**config.mk**
```make
export PLATFORM = asap7
export DESIGN_NAME = tl_display_driver
export DESIGN_NICKNAME = d
export VERILOG_FILES = /design/src/rtl/tl_pkg.sv /design/src/rtl/tl_bin2bcd.sv /design/src/rtl/tl_display_driver.sv
export SDC_FILE = /design/constraint.sdc
export NUM_CORES = 1
export LEC_CHECK = 0
export ABC_CLOCK_PERIOD_IN_PS = 320
export CORE_UTILIZATION = 25
export CORNER = TC
export DETAILED_ROUTE_END_ITERATION = 16
export DONT_BUFFER_PORTS = 1
export HOLD_SLACK_MARGIN = 15.0
export PLACE_DENSITY = 0.52
export SLEW_MARGIN = 20
export SYNTH_ARGS = -nofsm -noshare
export SYNTH_HDL_FRONTEND = slang
export SYNTH_SLANG_ARGS = --single-unit
```
**constraint.sdc**
```tcl
# times in ps, capacitances in fF
create_clock -name clk -period 320 [get_ports clk]
set_input_delay 32 -clock clk [delete_from_list [all_inputs] [get_ports clk]]
set_output_delay 32 -clock clk [all_outputs]
set_load 2 [all_outputs]
```
**src/rtl/tl_pkg.sv**
```systemverilog
// Shared traffic-light definitions: phase codes, lamp one-hots, 7-segment glyphs,
// the display saturation limit and the BCD converter state type.
package tl_pkg;

  localparam logic [1:0] OFF     = 2'd0;
  localparam logic [1:0] LEFT    = 2'd1;
  localparam logic [1:0] FORWARD = 2'd2;
  localparam logic [1:0] RIGHT   = 2'd3;

  localparam logic [3:0] LAMP_STOP    = 4'b0001;
  localparam logic [3:0] LAMP_LEFT    = 4'b0010;
  localparam logic [3:0] LAMP_FORWARD = 4'b0100;
  localparam logic [3:0] LAMP_RIGHT   = 4'b1000;

  // Segment order {g,f,e,d,c,b,a}, bit0 = a, active-high.
  localparam logic [6:0] SEG_0 = 7'h3F;
  localparam logic [6:0] SEG_1 = 7'h06;
  localparam logic [6:0] SEG_2 = 7'h5B;
  localparam logic [6:0] SEG_3 = 7'h4F;
  localparam logic [6:0] SEG_4 = 7'h66;
  localparam logic [6:0] SEG_5 = 7'h6D;
  localparam logic [6:0] SEG_6 = 7'h7D;
  localparam logic [6:0] SEG_7 = 7'h07;
  localparam logic [6:0] SEG_8 = 7'h7F;
  localparam logic [6:0] SEG_9 = 7'h6F;

  localparam int unsigned SAT_LIMIT = 99;

  typedef enum logic [1:0] {
    CV_IDLE  = 2'd0,
    CV_LOAD  = 2'd1,
    CV_SHIFT = 2'd2,
    CV_STORE = 2'd3
  } cv_state_t;

  function automatic logic [3:0] lamp_decode(input logic [1:0] ph);
    case (ph)
      LEFT:    return LAMP_LEFT;
      FORWARD: return LAMP_FORWARD;
      RIGHT:   return LAMP_RIGHT;
      default: return LAMP_STOP;
    endcase
  endfunction

  function automatic logic [6:0] seg_encode(input logic [3:0] d);
    case (d)
      4'd0:    return SEG_0;
      4'd1:    return SEG_1;
      4'd2:    return SEG_2;
      4'd3:    return SEG_3;
      4'd4:    return SEG_4;
      4'd5:    return SEG_5;
      4'd6:    return SEG_6;
      4'd7:    return SEG_7;
      4'd8:    return SEG_8;
      4'd9:    return SEG_9;
      default: return 7'h00;
    endcase
  endfunction

endpackage

```
**src/rtl/tl_bin2bcd.sv**
```systemverilog
// Sequential 7-bit binary to two-digit BCD converter (shift-add-3, one bit per cycle).
// Handshake: while i_start is high the converter runs back to back; o_done is high
// for the single STORE cycle in which o_tens/o_ones hold the finished result.
module tl_bin2bcd
  import tl_pkg::*;
(
  input  logic       clk,
  input  logic       reset,
  input  logic       i_start,
  input  logic [6:0] i_bin,
  output logic       o_done,
  output logic [3:0] o_tens,
  output logic [3:0] o_ones,
  output cv_state_t  o_state
);

  cv_state_t  r_state;
  cv_state_t  w_next;
  logic [6:0] r_bin;
  logic [7:0] r_bcd;
  logic [2:0] r_iter;
  logic [7:0] w_adj;

  // Add-3 correction on each nibble before the shift so it carries correctly.
  always_comb begin
    w_adj[3:0] = (r_bcd[3:0] >= 4'd5) ? r_bcd[3:0] + 4'd3 : r_bcd[3:0];
    w_adj[7:4] = (r_bcd[7:4] >= 4'd5) ? r_bcd[7:4] + 4'd3 : r_bcd[7:4];
  end

  always_comb begin
    w_next = r_state;
    case (r_state)
      CV_IDLE:  if (i_start) w_next = CV_LOAD;
      CV_LOAD:  w_next = CV_SHIFT;
      CV_SHIFT: if (r_iter == 3'd6) w_next = CV_STORE;
      CV_STORE: w_next = i_start ? CV_LOAD : CV_IDLE;
      default:  w_next = CV_IDLE;
    endcase
  end

  always_ff @(posedge clk or posedge reset) begin
    if (reset) begin
      r_state <= CV_IDLE;
      r_bin   <= 7'd0;
      r_bcd   <= 8'd0;
      r_iter  <= 3'd0;
    end else begin
      r_state <= w_next;
      case (r_state)
        CV_LOAD: begin
          r_bin  <= i_bin;
          r_bcd  <= 8'd0;
          r_iter <= 3'd0;
        end
        CV_SHIFT: begin
          r_bcd  <= {w_adj[6:0], r_bin[6]};
          r_bin  <= {r_bin[5:0], 1'b0};
          r_iter <= r_iter + 3'd1;
        end
        default: ;
      endcase
    end
  end

  assign o_done  = (r_state == CV_STORE);
  assign o_tens  = r_bcd[7:4];
  assign o_ones  = r_bcd[3:0];
  assign o_state = r_state;

endmodule

```
**src/rtl/tl_display_driver.sv**
```systemverilog
// Traffic-light display driver: lamp decode, countdown to BCD, 4-digit 7-segment scan.
// Optional last-seconds lamp flashing is enabled by defining TL_LAST_FLASH_EN.
module tl_display_driver
  import tl_pkg::*;
#(
  parameter int CNT_W     = 32,
  parameter int SCAN_DIV  = 50000,
  parameter int BLINK_DIV = 25000000
)
(
  input  logic             clk,
  input  logic             reset,
  input  logic [1:0]       phase_a,
  input  logic [CNT_W-1:0] count_a,
  input  logic [1:0]       phase_b,
  input  logic [CNT_W-1:0] count_b,
  output logic [3:0]       lamp_a,
  output logic [3:0]       lamp_b,
  output logic [6:0]       seg,
  output logic [3:0]       an,
  output logic             bcd_valid
);

  localparam int SCAN_W = (SCAN_DIV > 1) ? $clog2(SCAN_DIV) : 1;

  if (SCAN_DIV < 2 || BLINK_DIV < 2) begin : g_bad_param
    $error("tl_display_driver: SCAN_DIV and BLINK_DIV must be at least 2");
  end

  logic [3:0]        r_lamp_a;
  logic [3:0]        r_lamp_b;
  logic              r_chan;
  logic [3:0]        r_tens_a;
  logic [3:0]        r_ones_a;
  logic [3:0]        r_tens_b;
  logic [3:0]        r_ones_b;
  logic              r_done_a;
  logic              r_done_b;
  logic [SCAN_W-1:0] r_scan_cnt;
  logic [1:0]        r_digit;
  logic [6:0]        r_seg;
  logic [3:0]        r_an;

  logic [6:0]        w_sat_a;
  logic [6:0]        w_sat_b;
  logic [6:0]        w_bin;
  logic              w_done;
  logic [3:0]        w_tens;
  logic [3:0]        w_ones;
  cv_state_t         w_cv_state;
  logic              w_store;
  logic              w_valid;
  logic [3:0]        w_digit_val;
  logic              w_blank;

  // Display saturates at 99 so the converter only ever sees 7 bits.
  assign w_sat_a = (count_a > CNT_W'(SAT_LIMIT)) ? 7'(SAT_LIMIT) : count_a[6:0];
  assign w_sat_b = (count_b > CNT_W'(SAT_LIMIT)) ? 7'(SAT_LIMIT) : count_b[6:0];
  assign w_bin   = r_chan ? w_sat_b : w_sat_a;

  tl_bin2bcd u_bin2bcd (
    .clk     (clk),
    .reset   (reset),
    .i_start (1'b1),
    .i_bin   (w_bin),
    .o_done  (w_done),
    .o_tens  (w_tens),
    .o_ones  (w_ones),
    .o_state (w_cv_state)
  );

  assign w_store = w_done && (w_cv_state == CV_STORE);
  assign w_valid = r_done_a & r_done_b;

  // The single converter alternates channels; each STORE lands in the channel just converted.
  always_ff @(posedge clk or posedge reset) begin
    if (reset) begin
      r_chan   <= 1'b0;
      r_tens_a <= 4'd0;
      r_ones_a <= 4'd0;
      r_tens_b <= 4'd0;
      r_ones_b <= 4'd0;
      r_done_a <= 1'b0;
      r_done_b <= 1'b0;
    end else if (w_store) begin
      if (!r_chan) begin
        r_tens_a <= w_tens;
        r_ones_a <= w_ones;
        r_done_a <= 1'b1;
      end else begin
        r_tens_b <= w_tens;
        r_ones_b <= w_ones;
        r_done_b <= 1'b1;
      end
      r_chan <= ~r_chan;
    end
  end

`ifdef TL_LAST_FLASH_EN
  localparam int BLINK_W = $clog2(BLINK_DIV);

  logic [BLINK_W-1:0] r_blink_cnt;
  logic               r_blink;
  logic               w_flash_a;
  logic               w_flash_b;

  always_ff @(posedge clk or posedge reset) begin
    if (reset) begin
      r_blink_cnt <= '0;
      r_blink     <= 1'b1;
    end else if (r_blink_cnt == BLINK_W'(BLINK_DIV - 1)) begin
      r_blink_cnt <= '0;
      r_blink     <= ~r_blink;
    end else begin
      r_blink_cnt <= r_blink_cnt + 1'b1;
    end
  end

  // Flash uses the raw count, so a saturated display never hides a real last-seconds value.
  assign w_flash_a = (phase_a != OFF) && (count_a <= CNT_W'(3));
  assign w_flash_b = (phase_b != OFF) && (count_b <= CNT_W'(3));

  always_ff @(posedge clk or posedge reset) begin
    if (reset) begin
      r_lamp_a <= 4'b0000;
      r_lamp_b <= 4'b0000;
    end else begin
      r_lamp_a <= lamp_decode(phase_a) & {4{r_blink | ~w_flash_a}};
      r_lamp_b <= lamp_decode(phase_b) & {4{r_blink | ~w_flash_b}};
    end
  end
`else
  always_ff @(posedge clk or posedge reset) begin
    if (reset) begin
      r_lamp_a <= 4'b0000;
      r_lamp_b <= 4'b0000;
    end else begin
      r_lamp_a <= lamp_decode(phase_a);
      r_lamp_b <= lamp_decode(phase_b);
    end
  end
`endif

  always_ff @(posedge clk or posedge reset) begin
    if (reset) begin
      r_scan_cnt <= '0;
      r_digit    <= 2'd0;
    end else if (r_scan_cnt == SCAN_W'(SCAN_DIV - 1)) begin
      r_scan_cnt <= '0;
      r_digit    <= r_digit + 2'd1;
    end else begin
      r_scan_cnt <= r_scan_cnt + 1'b1;
    end
  end

  // Tens digits suppress a leading zero; ones digits always show.
  always_comb begin
    w_digit_val = r_ones_a;
    w_blank     = 1'b0;
    case (r_digit)
      2'd0: w_digit_val = r_ones_a;
      2'd1: begin
        w_digit_val = r_tens_a;
        w_blank     = (r_tens_a == 4'd0);
      end
      2'd2: w_digit_val = r_ones_b;
      2'd3: begin
        w_digit_val = r_tens_b;
        w_blank     = (r_tens_b == 4'd0);
      end
      default: ;
    endcase
  end

  always_ff @(posedge clk or posedge reset) begin
    if (reset) begin
      r_seg <= 7'h00;
      r_an  <= 4'b0000;
    end else begin
      r_seg <= (!w_valid || w_blank) ? 7'h00 : seg_encode(w_digit_val);
      r_an  <= 4'b0001 << r_digit;
    end
  end

  assign lamp_a    = r_lamp_a;
  assign lamp_b    = r_lamp_b;
  assign seg       = r_seg;
  assign an        = r_an;
  assign bcd_valid = w_valid;

endmodule
```
==> metrics.md, run 1 <==
| Metric | Value |
|---|---|
| DR top layer | M5 |
| Slew HR | around 64% |
| Die X | 17.32 um |
| Most frequent cells after synthesis | DFFASRHQNx1 (76), INVx1 (62), NAND2x1 (28) |
| Top Ports | 90 |
| Number of global-route vias before repair | approximately 4,100 |
| Synth-to-layout area growth | 21.28% |
| CP arrival | 351 ps |
| Initial DRC count | 69 |
| Final hold vios | 0 |
| Synth unique cells | 27 |
| Initial core utilization | about 25% |
| Clock sinks | between 70 and 80 |
| Worst-margin pin slew | approximately 110 ps |
| XOR/XNOR Fraction of Synth Area | under 10% |
| PD cells | between 5000 and 6000 mW/mm^2 |
| Drt first pass iters | 4 |
| Type of destination of the critical path | flop |
| Status | complete, no violations |
| Site Rows | between 50 and 60 |
| Count leader, synth | DFFASRHQNx1 |
| MaxCap Viol Count | 0 |
| Synth warn | 1 |
| Vias | approximately 4,200 |
| Post-DRT Antenna Nets | 0 |
| Root buffer selected by CTS | BUFx4 |
| Dominant cell type by area after synthesis | DFFASRHQNx1 |
| Core Region | 231.1 um^2 |
| Final clock period utilization by the worst path | a little over nine tenths |
| Dpl ws | between 20 and 25 ps |
| Setup Fix Bufs, Post-CTS | 0 |
| CTS buffer count | 9 |
| Post-detail-place hpwl | about 830 um |
| Final slew viol count | 0 |
| Vias per cell | roughly 6.3 |
| M2 wire length | ~440 um |
| Clk buf depth | 2 |
| Post-CTS Resized | 0 |
| Lkg Pwr | 58.55 nW |
| Routed WL per cell | between 1.5 and 2 um |
| CTS tree | built |
| VDD IR max | 0.002534 V |
| Synth Flop Type | DFFASRHQNx1 |
| Setup TNS | 0 ps |
| Diode count | 0 |
| Post-synthesis compound-gate area fraction | ~19% |
| Hold Crit Class | primary input to flop |
| Total Routing Usage GR | under 10% |
| Top-area cell type share of the netlist area | between 40% and 50% |
| Worst-skew pair later-pin latency | ~66 ps |
| Min cycle time layout | approximately 300 ps |
| Simple-gate share of the synthesized area | between 20% and 30% |
| F_max | about 3.3 GHz |
| CP max FO | 4 |
| Async SR Flop Fraction | 100.0% |
| Die area | roughly 300 um^2 |
| Req. time, crit path | approximately 370 ps |
| H-tree levels | 3 |
| Final setup viols | 0 |
| Syn Inst Count | a little over 400 |
| Adder-cell share of the synthesized area | 0% |
| Remaining DRCs | 0 |
| Post-route setup slack | approximately 16 ps |
| Layout Nets | 619 |
| First-pass GRT wire length | approximately 1800 um |
| Final core area utilization | 30.79% |
| M3 WL | between 500 and 600 um |
| Sequential area share after synthesis | between 40% and 50% |
| Cts-stage hold buffer count | 52 |
| Largest net degree at the start of global routing | 52 |
| Yosys reg bits | 76 |
| CTS clk-pin slew, worst paths | between 20 and 30 ps |
| Combinational family with the most area after synthesis | simple AND/OR/NAND/NOR gates |
| Die Y | 17.32 um |
| Placer Congestion | between 0.5 and 0.6 |
| Final WL | between 1000 and 1500 um |
| Worst Setup Start Kind | flop |
| Area contributors post-synth | DFFASRHQNx1 (49%), OA21x2 (4.7%), INVx1 (4.6%) |
| Unrepaired setup endpoints after global routing | false |
| Worst setup path class | flop to flop |
| Global route overflow | 0 |
| Synthesized area | 58.66 um^2 |
| Share of layout cells above drive strength 1 | 32.49% |
| DR WL M4 | 89 um |
| Avg Inst Size Synth | 0.1431 um^2 |
| # port buffers | 0 |
| Layout Skew | 5.208 ps |
-- cell type report --
class	count	area [um^2]
timing repair buffer	69	5.293
sequential	76	28.81
tap	112	3.266
inverter	63	2.785
clock inverter	6	0.8019
clock buffer	10	0.9914
fill	1089	159.9
multi-input combinational	254	25.86
tie	76	3.324
-- through the flow --
step	cell area (um^2)	hold WS [ps]	power (W)	cells
after floorplan	61.94	27.35	0.0002123	485
after global placement	65.33	27.75	0.0002142	595
after detailed placement	65.33	27.84	0.0002144	595
after CTS	70.92	15.02	0.0003966	663
after global routing	71.14	17.46	0.0004084	666
final	71.14	22.91	0.0003916	666
-- kinds of logic after synthesis --
kind of cell	count (synthesis)
xor gates and xnor gates	14
DFF	76
buffers and inverters	79
AOI/OAI and AO/OA	101
other	1
and+or+nand+nor	139
-- power by group --
| group | internal (W) | leakage [nW] | switching [W] |
|---|---|---|---|
| clock | 0.0000649 | 1.86 | 0.000109 |
| combinational | 0.00000963 | 44.0 | 0.0000181 |
| sequential | 0.000189 | 12.7 | 0.000000495 |
| total | 0.000264 | 58.6 | 0.000128 |
-- layer usage --
metal | vias up | GRT usage, %
M4 | 64 | 2.413
M1 | 1588 | -
M2 | 2359 | 9.592
M6 | 0 | 0
M3 | 194 | 9.074
M5 | 0 | 2.054
M7 | - | 0
-- layout by cell type (no fill, tap or decap), types with 18 or more instances in the layout --
master / count
BUFx2: 56
TIEHIx1: 76
INVx1: 61
OA21x2: 27
NOR2x1: 18
OR4x1: 22
DFFASRHQNx1: 76
AO21x1: 26
OR2x2: 22
NAND2x1: 28
-- worst paths after layout --
check / end / startpoint / cells past startpoint / slack, ps
setup / recovery: r_scan_cnt[15]$_DFF_PP0_ / r_scan_cnt[4]$_DFF_PP0_ / 5 / 16
hold / removal: u_bin2bcd.r_bin[6]$_DFFE_PP0P_ / count_a[6] / 4 / 23
setup reg to reg: r_scan_cnt[15]$_DFF_PP0_ / r_scan_cnt[4]$_DFF_PP0_ / 5 / 16
hold reg to reg: r_done_a$_DFFE_PP0P_ / r_done_a$_DFFE_PP0P_ / 1 / 61
max in group asynchronous: r_scan_cnt[11]$_DFF_PP0_ / reset / 5 / 244
min in group asynchronous: r_tens_a[0]$_DFFE_PP0P_ / reset / 5 / 30
-- registers in the layout, summed over array words and instances, names as in the netlist --
| signal | count |
|---|---|
| an | 4 |
| r_scan_cnt | 16 |
| r_done_a | 1 |
| u_bin2bcd.r_iter | 3 |
| r_ones_b | 4 |
| r_digit | 2 |
| r_tens_b | 4 |
| lamp_b | 4 |
| u_bin2bcd.r_bcd | 8 |
| r_ones_a | 4 |
| seg | 7 |
| r_done_b | 1 |
| r_chan | 1 |
| u_bin2bcd.o_state | 2 |
| lamp_a | 4 |
| u_bin2bcd.r_bin | 7 |
| r_tens_a | 4 |
-- worst max-delay path, stage by stage, from the launching register on --
cell and delay [ps]:
DFFASRHQNx1 75, OR4x1 46, OR5x1 53, OR5x1 55, XOR2x2 38, AND2x4 18
Note: power is estimated with default switching activity, not from simulation.
==> run 2: changes to the inputs <==
- SYNTH_HIERARCHICAL: not set -> 1
- SYNTH_MINIMUM_KEEP_SIZE: not set -> 0
==> run 2 against run 1 <==
Largest power group is now combinational logic. Maximum frequency decreased by 5.9%. Global-route usage up 0.18 points. Cell count down 3.0%. Critical endpoint is now u_bin2bcd/r_bin[3]$_DFFE_PP0P_. The run now ends with setup timing unresolved. Clock skew fell by 0.23 ps. Wire length rose by 0.52%.
==> metrics.md, run 2 <==
| Metric | Value |
|---|---|
| # port buffers | 0 |
| Status | finished, violations left |
| Most frequent cells in the layout | TIEHIx1 (77), DFFASRHQNx1 (76), INVx1 (60) |
| Synth unique cells | 35 |
| Sequential area share after synthesis | between 50% and 60% |
| Synthesized area | between 50 and 60 um^2 |
| Area contributors post-synth | DFFASRHQNx1 (50%), INVx1 (4.7%), NAND2x1 (4.7%) |
| Die Y | ~17 um |
| Count leader, synth | DFFASRHQNx1 |
| GRT Max-Usage Layer | M2 |
| GR M4 Demand/Resource | between 2 and 3% |
| Req. time, crit path | between 300 and 400 ps |
| Worst Setup Start Kind | flop |
| Final clock period utilization by the worst path | 100.8% |
| VDD IR max | roughly 0.0034 V |
| CP max FO | 4 |
| Post-route setup slack | -2.490 ps |
| Dominant cell type by area after synthesis | DFFASRHQNx1 |
| CTS tree | built |
| Finished Layout Cells | 646 |
| M2 Use GR | about 9.9% |
| Syn Inst Count | a little under 400 |
| PD cells | roughly 14,000 mW/mm^2 |
| Placer Congestion | between 0.6 and 0.7 |
| Biggest regs | r_scan_cnt: 16 flops, u_bin2bcd/r_bcd: 8 flops |
| Synth-to-layout area growth | 22.72% |
| Die area | between 200 and 300 um^2 |
| Number of global-route vias before repair | 3,827 |
| CP arrival | between 300 and 400 ps |
| Placed Cells | just under 600 |
| Global route overflow | 0 |
| Clk buf depth | 2 |
| Root buffer selected by CTS | BUFx4 |
| H-tree levels | 3 |
| Worst setup path class | flop to flop |
| Routed WL per cell | about 1.8 um |
| Hold path startpoint | count_b[3] |
| Layout Skew | between 4 and 5 ps |
| Top-area cell type share of the netlist area | 50.23% |
| Unrepaired setup endpoints after global routing | true |
| Largest register FFs | 16 |
| Crit. Startpoint | r_chan$_DFFE_PP0P_ |
| Site Rows | between 50 and 60 |
| Clock sinks | 76 |
| R2R Path End | u_bin2bcd/r_bin[3]$_DFFE_PP0P_ |
| Post-DRT Antenna Nets | 0 |
| Share of layout cells above drive strength 1 | between 30% and 40% |
| Type of destination of the critical path | flop |
| Top Ports | 90 |
| Slew HR | approximately 45% |
| MaxCap Viol Count | 0 |
| WHS Path Cells | 5 |
| Lkg Pwr | 47.22 nW |
| Min cycle time layout | 322.5 ps |
| Core Region | 224.5 um^2 |
| First-pass GRT wire length | roughly 1900 um |
| Failing checks | setup timing |
| Final slew viol count | 0 |
| Yosys reg bits | 76 |
| Vias per cell | 6.085 |
| Diode count | 0 |
| Final hold vios | 0 |
| Total Routing Usage GR | under 10% |
| Worst reg-to-reg path cell count | 8 |
| Avg Inst Size Synth | about 0.15 um^2 |
| Worst R2R Start | r_chan$_DFFE_PP0P_ |
| CTS clk-pin slew, worst paths | roughly 27 ps |
| Drt first pass iters | 4 |
| Setup TNS | -3.067 ps |
| Die X | 17.15 um |
| Post-detail-place hpwl | about 860 um |
| Initial DRC count | 118 |
| Most frequent cells after synthesis | DFFASRHQNx1 (76), INVx1 (62), NAND2x1 (31) |
| Post-CTS Resized | 0 |
| Largest reg by FF count | r_scan_cnt |
| Worst-skew pair later-pin latency | 65 ps |
| CTS buffer count | 9 |
| Synth Flop Type | DFFASRHQNx1 |
| Commonest non-fill, non-tap cell in the layout | TIEHIx1 |
| Final WL | 1152 um |
| Remaining DRCs | 0 |
| Layout Nets | 601 |
| M3 Usage GRT | 9.665% |
| Worst-margin pin slew | approximately 180 ps |
| F_max | 3.101 GHz |
| Initial core utilization | about a quarter |
| FF-to-FF setup slack | -2 ps |
| Async SR Flop Fraction | 100.0% |
| Largest net degree at the start of global routing | 29 |
| Synth warn | 33 |
| Vias | just under 4,000 |
| Final setup viols | 3 |
| Hold Crit Class | primary input to flop |
| WHS Endpoint | u_bin2bcd/r_bin[3]$_DFFE_PP0P_ |
## run 2: cell types whose count changed after synthesis, sizes merged, moves of 3 or more
| cell | delta |
|---|---|
| AND3 | -4 |
| OR2 | -15 |
| XNOR2 | -4 |
| AOI21 | -3 |
| OA22 | +4 |
| BUF | -5 |
| NAND2 | +3 |
| OR3 | -3 |
| XOR2 | +3 |
## run 2: timing repair
item	CTS	global route
pin swaps	3	2
endpoints found under the setup margin	3	5
hold buffers	38	6
endpoints found under the hold margin	62	5
setup buffers	2	1
## run 2: report_power, final
part           switching, W  internal (W)  leakage (nW)
Combinational      0.000215      0.000217          33.0
Clock              0.000115     0.0000769          2.22
Sequential        0.0000616      0.000321          12.0
Total              0.000392      0.000615          47.2
## run 2: cells by family (layout without fill, tap and decap cells)
| family | count (synthesis) | in the layout | share of synthesized area (%) |
|---|---|---|---|
| and+or+nand+nor | 120 | 120 | 19.34 |
| other | 2 | 77 | 0.1525 |
| adders and majority gates | 2 | 2 | 0.4575 |
| AOI/OAI and AO/OA | 101 | 101 | 19.55 |
| xor gates and xnor gates | 13 | 13 | 3.635 |
| buffers and inverters | 76 | 147 | 6.634 |
| DFF | 76 | 76 | 50.23 |
## run 2: how the worst max path moves through the flow
| stage | cells after the start | slack (ps) | to |
|---|---|---|---|
| floorplan | 9 | -16 | u_bin2bcd/r_bin[6]$_DFFE_PP0P_ |
| global placement | 9 | 2 | u_bin2bcd/r_bin[6]$_DFFE_PP0P_ |
| detailed placement | 8 | -2 | u_bin2bcd/r_bin[3]$_DFFE_PP0P_ |
| CTS | 8 | -5 | u_bin2bcd/r_bin[3]$_DFFE_PP0P_ |
| global route | 8 | -12 | u_bin2bcd/r_bin[3]$_DFFE_PP0P_ |
| finish | 8 | -2 | u_bin2bcd/r_bin[3]$_DFFE_PP0P_ |
## run 2: per-layer routing
metal / part of all wire [%] / routed length, um
M7: 0 / 0
M5: 3.0 / 35
M2: 39 / 444
M6: 0 / 0
M3: 48 / 553
M4: 10 / 118
## run 2: critical path, stage by stage, from the launching register on
cell and delay [ps]:
DFFASRHQNx1 64, OR4x1 38, OR5x1 40, OR4x1 34
OR4x1 47, BUFx3 29, OAI22x1 12, AO22x1 24
AO21x1 16
## run 2: area by class of cell
class,count,area (um^2)
clock buffers,10,1.123
clock inverters,6,1.094
fillers,1067,154.1
inverters,65,2.931
multi-input cells,236,24.65
flip-flops and latches,76,28.81
well taps,110,3.208
tie cells,77,3.368
repair buffers,66,5.205
## run 2: per-stage QoR
| step | area, um^2 | worst slack [ps] | util, % | power [W] | hold WS, ps |
|---|---|---|---|---|---|
| after floorplan | 60.67 | -15.92 | - | 0.0007614 | 27.35 |
| after global placement | 64.78 | 1.999 | 28.85 | 0.0008078 | 27.85 |
| after detailed placement | 64.78 | -1.548 | 28.85 | 0.0008126 | 27.90 |
| after CTS | 69.94 | -5.049 | 31.15 | 0.001016 | 15.01 |
| after global routing | 70.39 | -12.28 | 31.35 | 0.001052 | 15.23 |
| final | 70.39 | -2.490 | 31.35 | 0.001007 | 19.13 |
==> run 3: changes to the inputs <==
- SKIP_CTS_REPAIR_TIMING: not set -> 1
==> run 3 against run 2 <==
Sequential share of layout area decreased by 0.051 points. Sequential cell count unchanged. Design area increased by 0.12%. Critical endpoint is now u_bin2bcd/r_bin[2]$_DFFE_PP0P_. Largest cell class unchanged. Clock skew about the same. The flow still finishes with violations (setup timing). Hold slack improved by 0.58 ps. Clock power barely moved. Wire length is 0.26% higher.
==> metrics.md, run 3 (synthesis gave the netlist of run 2 again) <==
| Metric | Value |
|---|---|
| # port buffers | 0 |
| Failing checks | setup timing |
| Drt first pass iters | 3 |
| Clk buf depth | 2 |
| Number of global-route vias before repair | about 3,700 |
| Req. time, crit path | around 370 ps |
| H-tree levels | 3 |
| Top Ports | 90 |
| Worst-margin pin slew | 177.4 ps |
| Vias | roughly 4,000 |
| First-pass GRT wire length | 1818 um |
| Largest net degree at the start of global routing | 30 |
| Worst setup path class | flop to flop |
| Unrepaired setup endpoints after global routing | true |
| Worst Setup Start Kind | flop |
| R2R Path End | u_bin2bcd/r_bin[2]$_DFFE_PP0P_ |
| PD cells | 14,330 mW/mm^2 |
| VDD IR max | 0.003504 V |
| Crit-path max cell delay | between 60 and 70 ps |
| MaxCap Viol Count | 0 |
| Worst-skew pair later-pin latency | between 60 and 70 ps |
| Root buffer selected by CTS | BUFx4 |
| Final clock period utilization by the worst path | 100.0% |
| Placer Congestion | ~0.61 |
| Die Y | 17.15 um |
| Core Region | around 220 um^2 |
| Layout Skew | between 5 and 6 ps |
| Status | finished, violations left |
| Hold path startpoint | count_a[4] |
| Biggest regs | r_scan_cnt: 16 flops, u_bin2bcd/r_bcd: 8 flops |
| Most frequent CP cell | OR4x1 |
| Site Rows | 55 |
| Sw Share | 38.94% |
| Post-place instance area | about 65 um^2 |
| Type of destination of the critical path | flop |
| Final core area utilization | 31.39% |
| Die area | ~290 um^2 |
| CP arrival | 367 ps |
| Synth-to-layout area growth | 22.88% |
| CTS clk-pin slew, worst paths | ~27 ps |
| Post-DRT Antenna Nets | 0 |
| Comb power frac | a little over two fifths |
| Switching power | around 0.00039 W |
| Layout Nets | 602 |
| Commonest non-fill, non-tap cell in the layout | TIEHIx1 |
| CTS tree | built |
| Die X | between 15 and 20 um |
| Total Power | around 0.0010 W |
| Clock power share | roughly a fifth |
| Critical path's slowest cell | DFFASRHQNx1 |
| Worst reg-to-reg path cell count | 8 |
| Diode count | 0 |
| Dpl ws | -1.548 ps |
| Routed WL per cell | 1.785 um |
| Setup TNS | -0.1522 ps |
| Final setup viols | 1 |
| Critical Path, Cell by Cell | OR4x1 > OR5x1 > OR4x1 > OR4x1 > BUFx3 > OAI22x1 > AO22x1 > AO21x1 |
| Vias per cell | ~6.1 |
| Initial core utilization | 25.55% |
| Final WL | 1155 um |
| Post-route setup slack | -0.1522 ps |
| Crit. Startpoint | r_chan$_DFFE_PP0P_ |
| Pint | between 0.0006 and 0.0007 W |
| WHS Endpoint | u_bin2bcd/r_bin[4]$_DFFE_PP0P_ |
| Remaining DRCs | 0 |
| FF-to-FF setup slack | -0.2 ps |
| Global route overflow | 0 |
| Final slew viol count | 0 |
| Hold Crit Class | primary input to flop |
| Min cycle time layout | approximately 320 ps |
| Most frequent cells in the layout | TIEHIx1 (77), DFFASRHQNx1 (76), INVx1 (60) |
| Share of layout cells above drive strength 1 | 32.59% |
| Total Routing Usage GR | under 10% |
| Seq pwr share | approximately 38% |
| CP max FO | 4 |
| WHS Path Cells | 5 |
| Initial DRC count | 130 |
| CTS buffer count | 9 |
| Worst R2R Start | r_chan$_DFFE_PP0P_ |
| F_max | roughly 3.1 GHz |
| Lkg Pwr | approximately 47 nW |
| Largest reg by FF count | r_scan_cnt |
| Post-detail-place hpwl | between 800 and 900 um |
| Slew HR | about 45% |
| Clock sinks | 76 |
| Largest register FFs | 16 |
| Final hold vios | 0 |
| Final Instance Area | 70.48 um^2 |
run 3: cell types whose count changed in the layout (fill, tap and decap cells not counted):
cell	before	now
BUFx3	22	23
run 3: worst max-delay path by stage:
stage / slack (ps) / end / cells after the start
2_1_floorplan: -16 / u_bin2bcd/r_bin[6]$_DFFE_PP0P_ / 9
3_3_place_gp: 2 / u_bin2bcd/r_bin[6]$_DFFE_PP0P_ / 9
3_5_place_dp: -2 / u_bin2bcd/r_bin[3]$_DFFE_PP0P_ / 8
4_1_cts: -8 / u_bin2bcd/r_bin[3]$_DFFE_PP0P_ / 8
5_1_grt: -8 / u_bin2bcd/r_bin[3]$_DFFE_PP0P_ / 8
6_report: -0.2 / u_bin2bcd/r_bin[2]$_DFFE_PP0P_ / 8
run 3: area by class of cell:
type	instances	area (um^2)
clock buffer	10	1.123
clock inverter	6	1.094
fill	1072	154.1
inverter	65	2.931
multi-input combinational	236	24.65
sequential	76	28.81
tap	110	3.208
tie	77	3.368
timing repair buffer	67	5.293
run 3: power groups by stage:
stage               Clock, W  Combinational (W)  Sequential, W
global placement           0           0.000419       0.000389
finish              0.000192           0.000435       0.000382
floorplan                  0           0.000380       0.000381
CTS                 0.000198           0.000423       0.000383
detailed placement         0           0.000422       0.000390
global route        0.000207           0.000459       0.000388
run 3: worst max-delay path: cells and delay by family, from the launching register on:
kind                   cells  cell delay [ps]
AND/OR/NAND/NOR            4              158
flip-flops                 1               64
AO/OA/AOI/OAI              3               51
buffers and inverters      1               29
run 3: metal layers:
layer  routed length (um)  vias up  share of wire [%]  global-route usage (%)
M1                      -     1539                  -                       -
M6                      0        0                  0                       0
M4                    122       30                 11                   2.951
M2                    445     2175                 39                   9.685
M5                     32        0                2.8                   1.519
M3                    556      208                 48                   9.182
M7                      0        -                  0                       0
run 3: through the flow:
step           hold slack [ps]  cells
2_1_floorplan            27.35    465
3_3_place_gp             27.85    584
3_5_place_dp             27.90    584
4_1_cts                 -48.81    600
5_1_grt                  16.21    647
6_report                 19.71    647
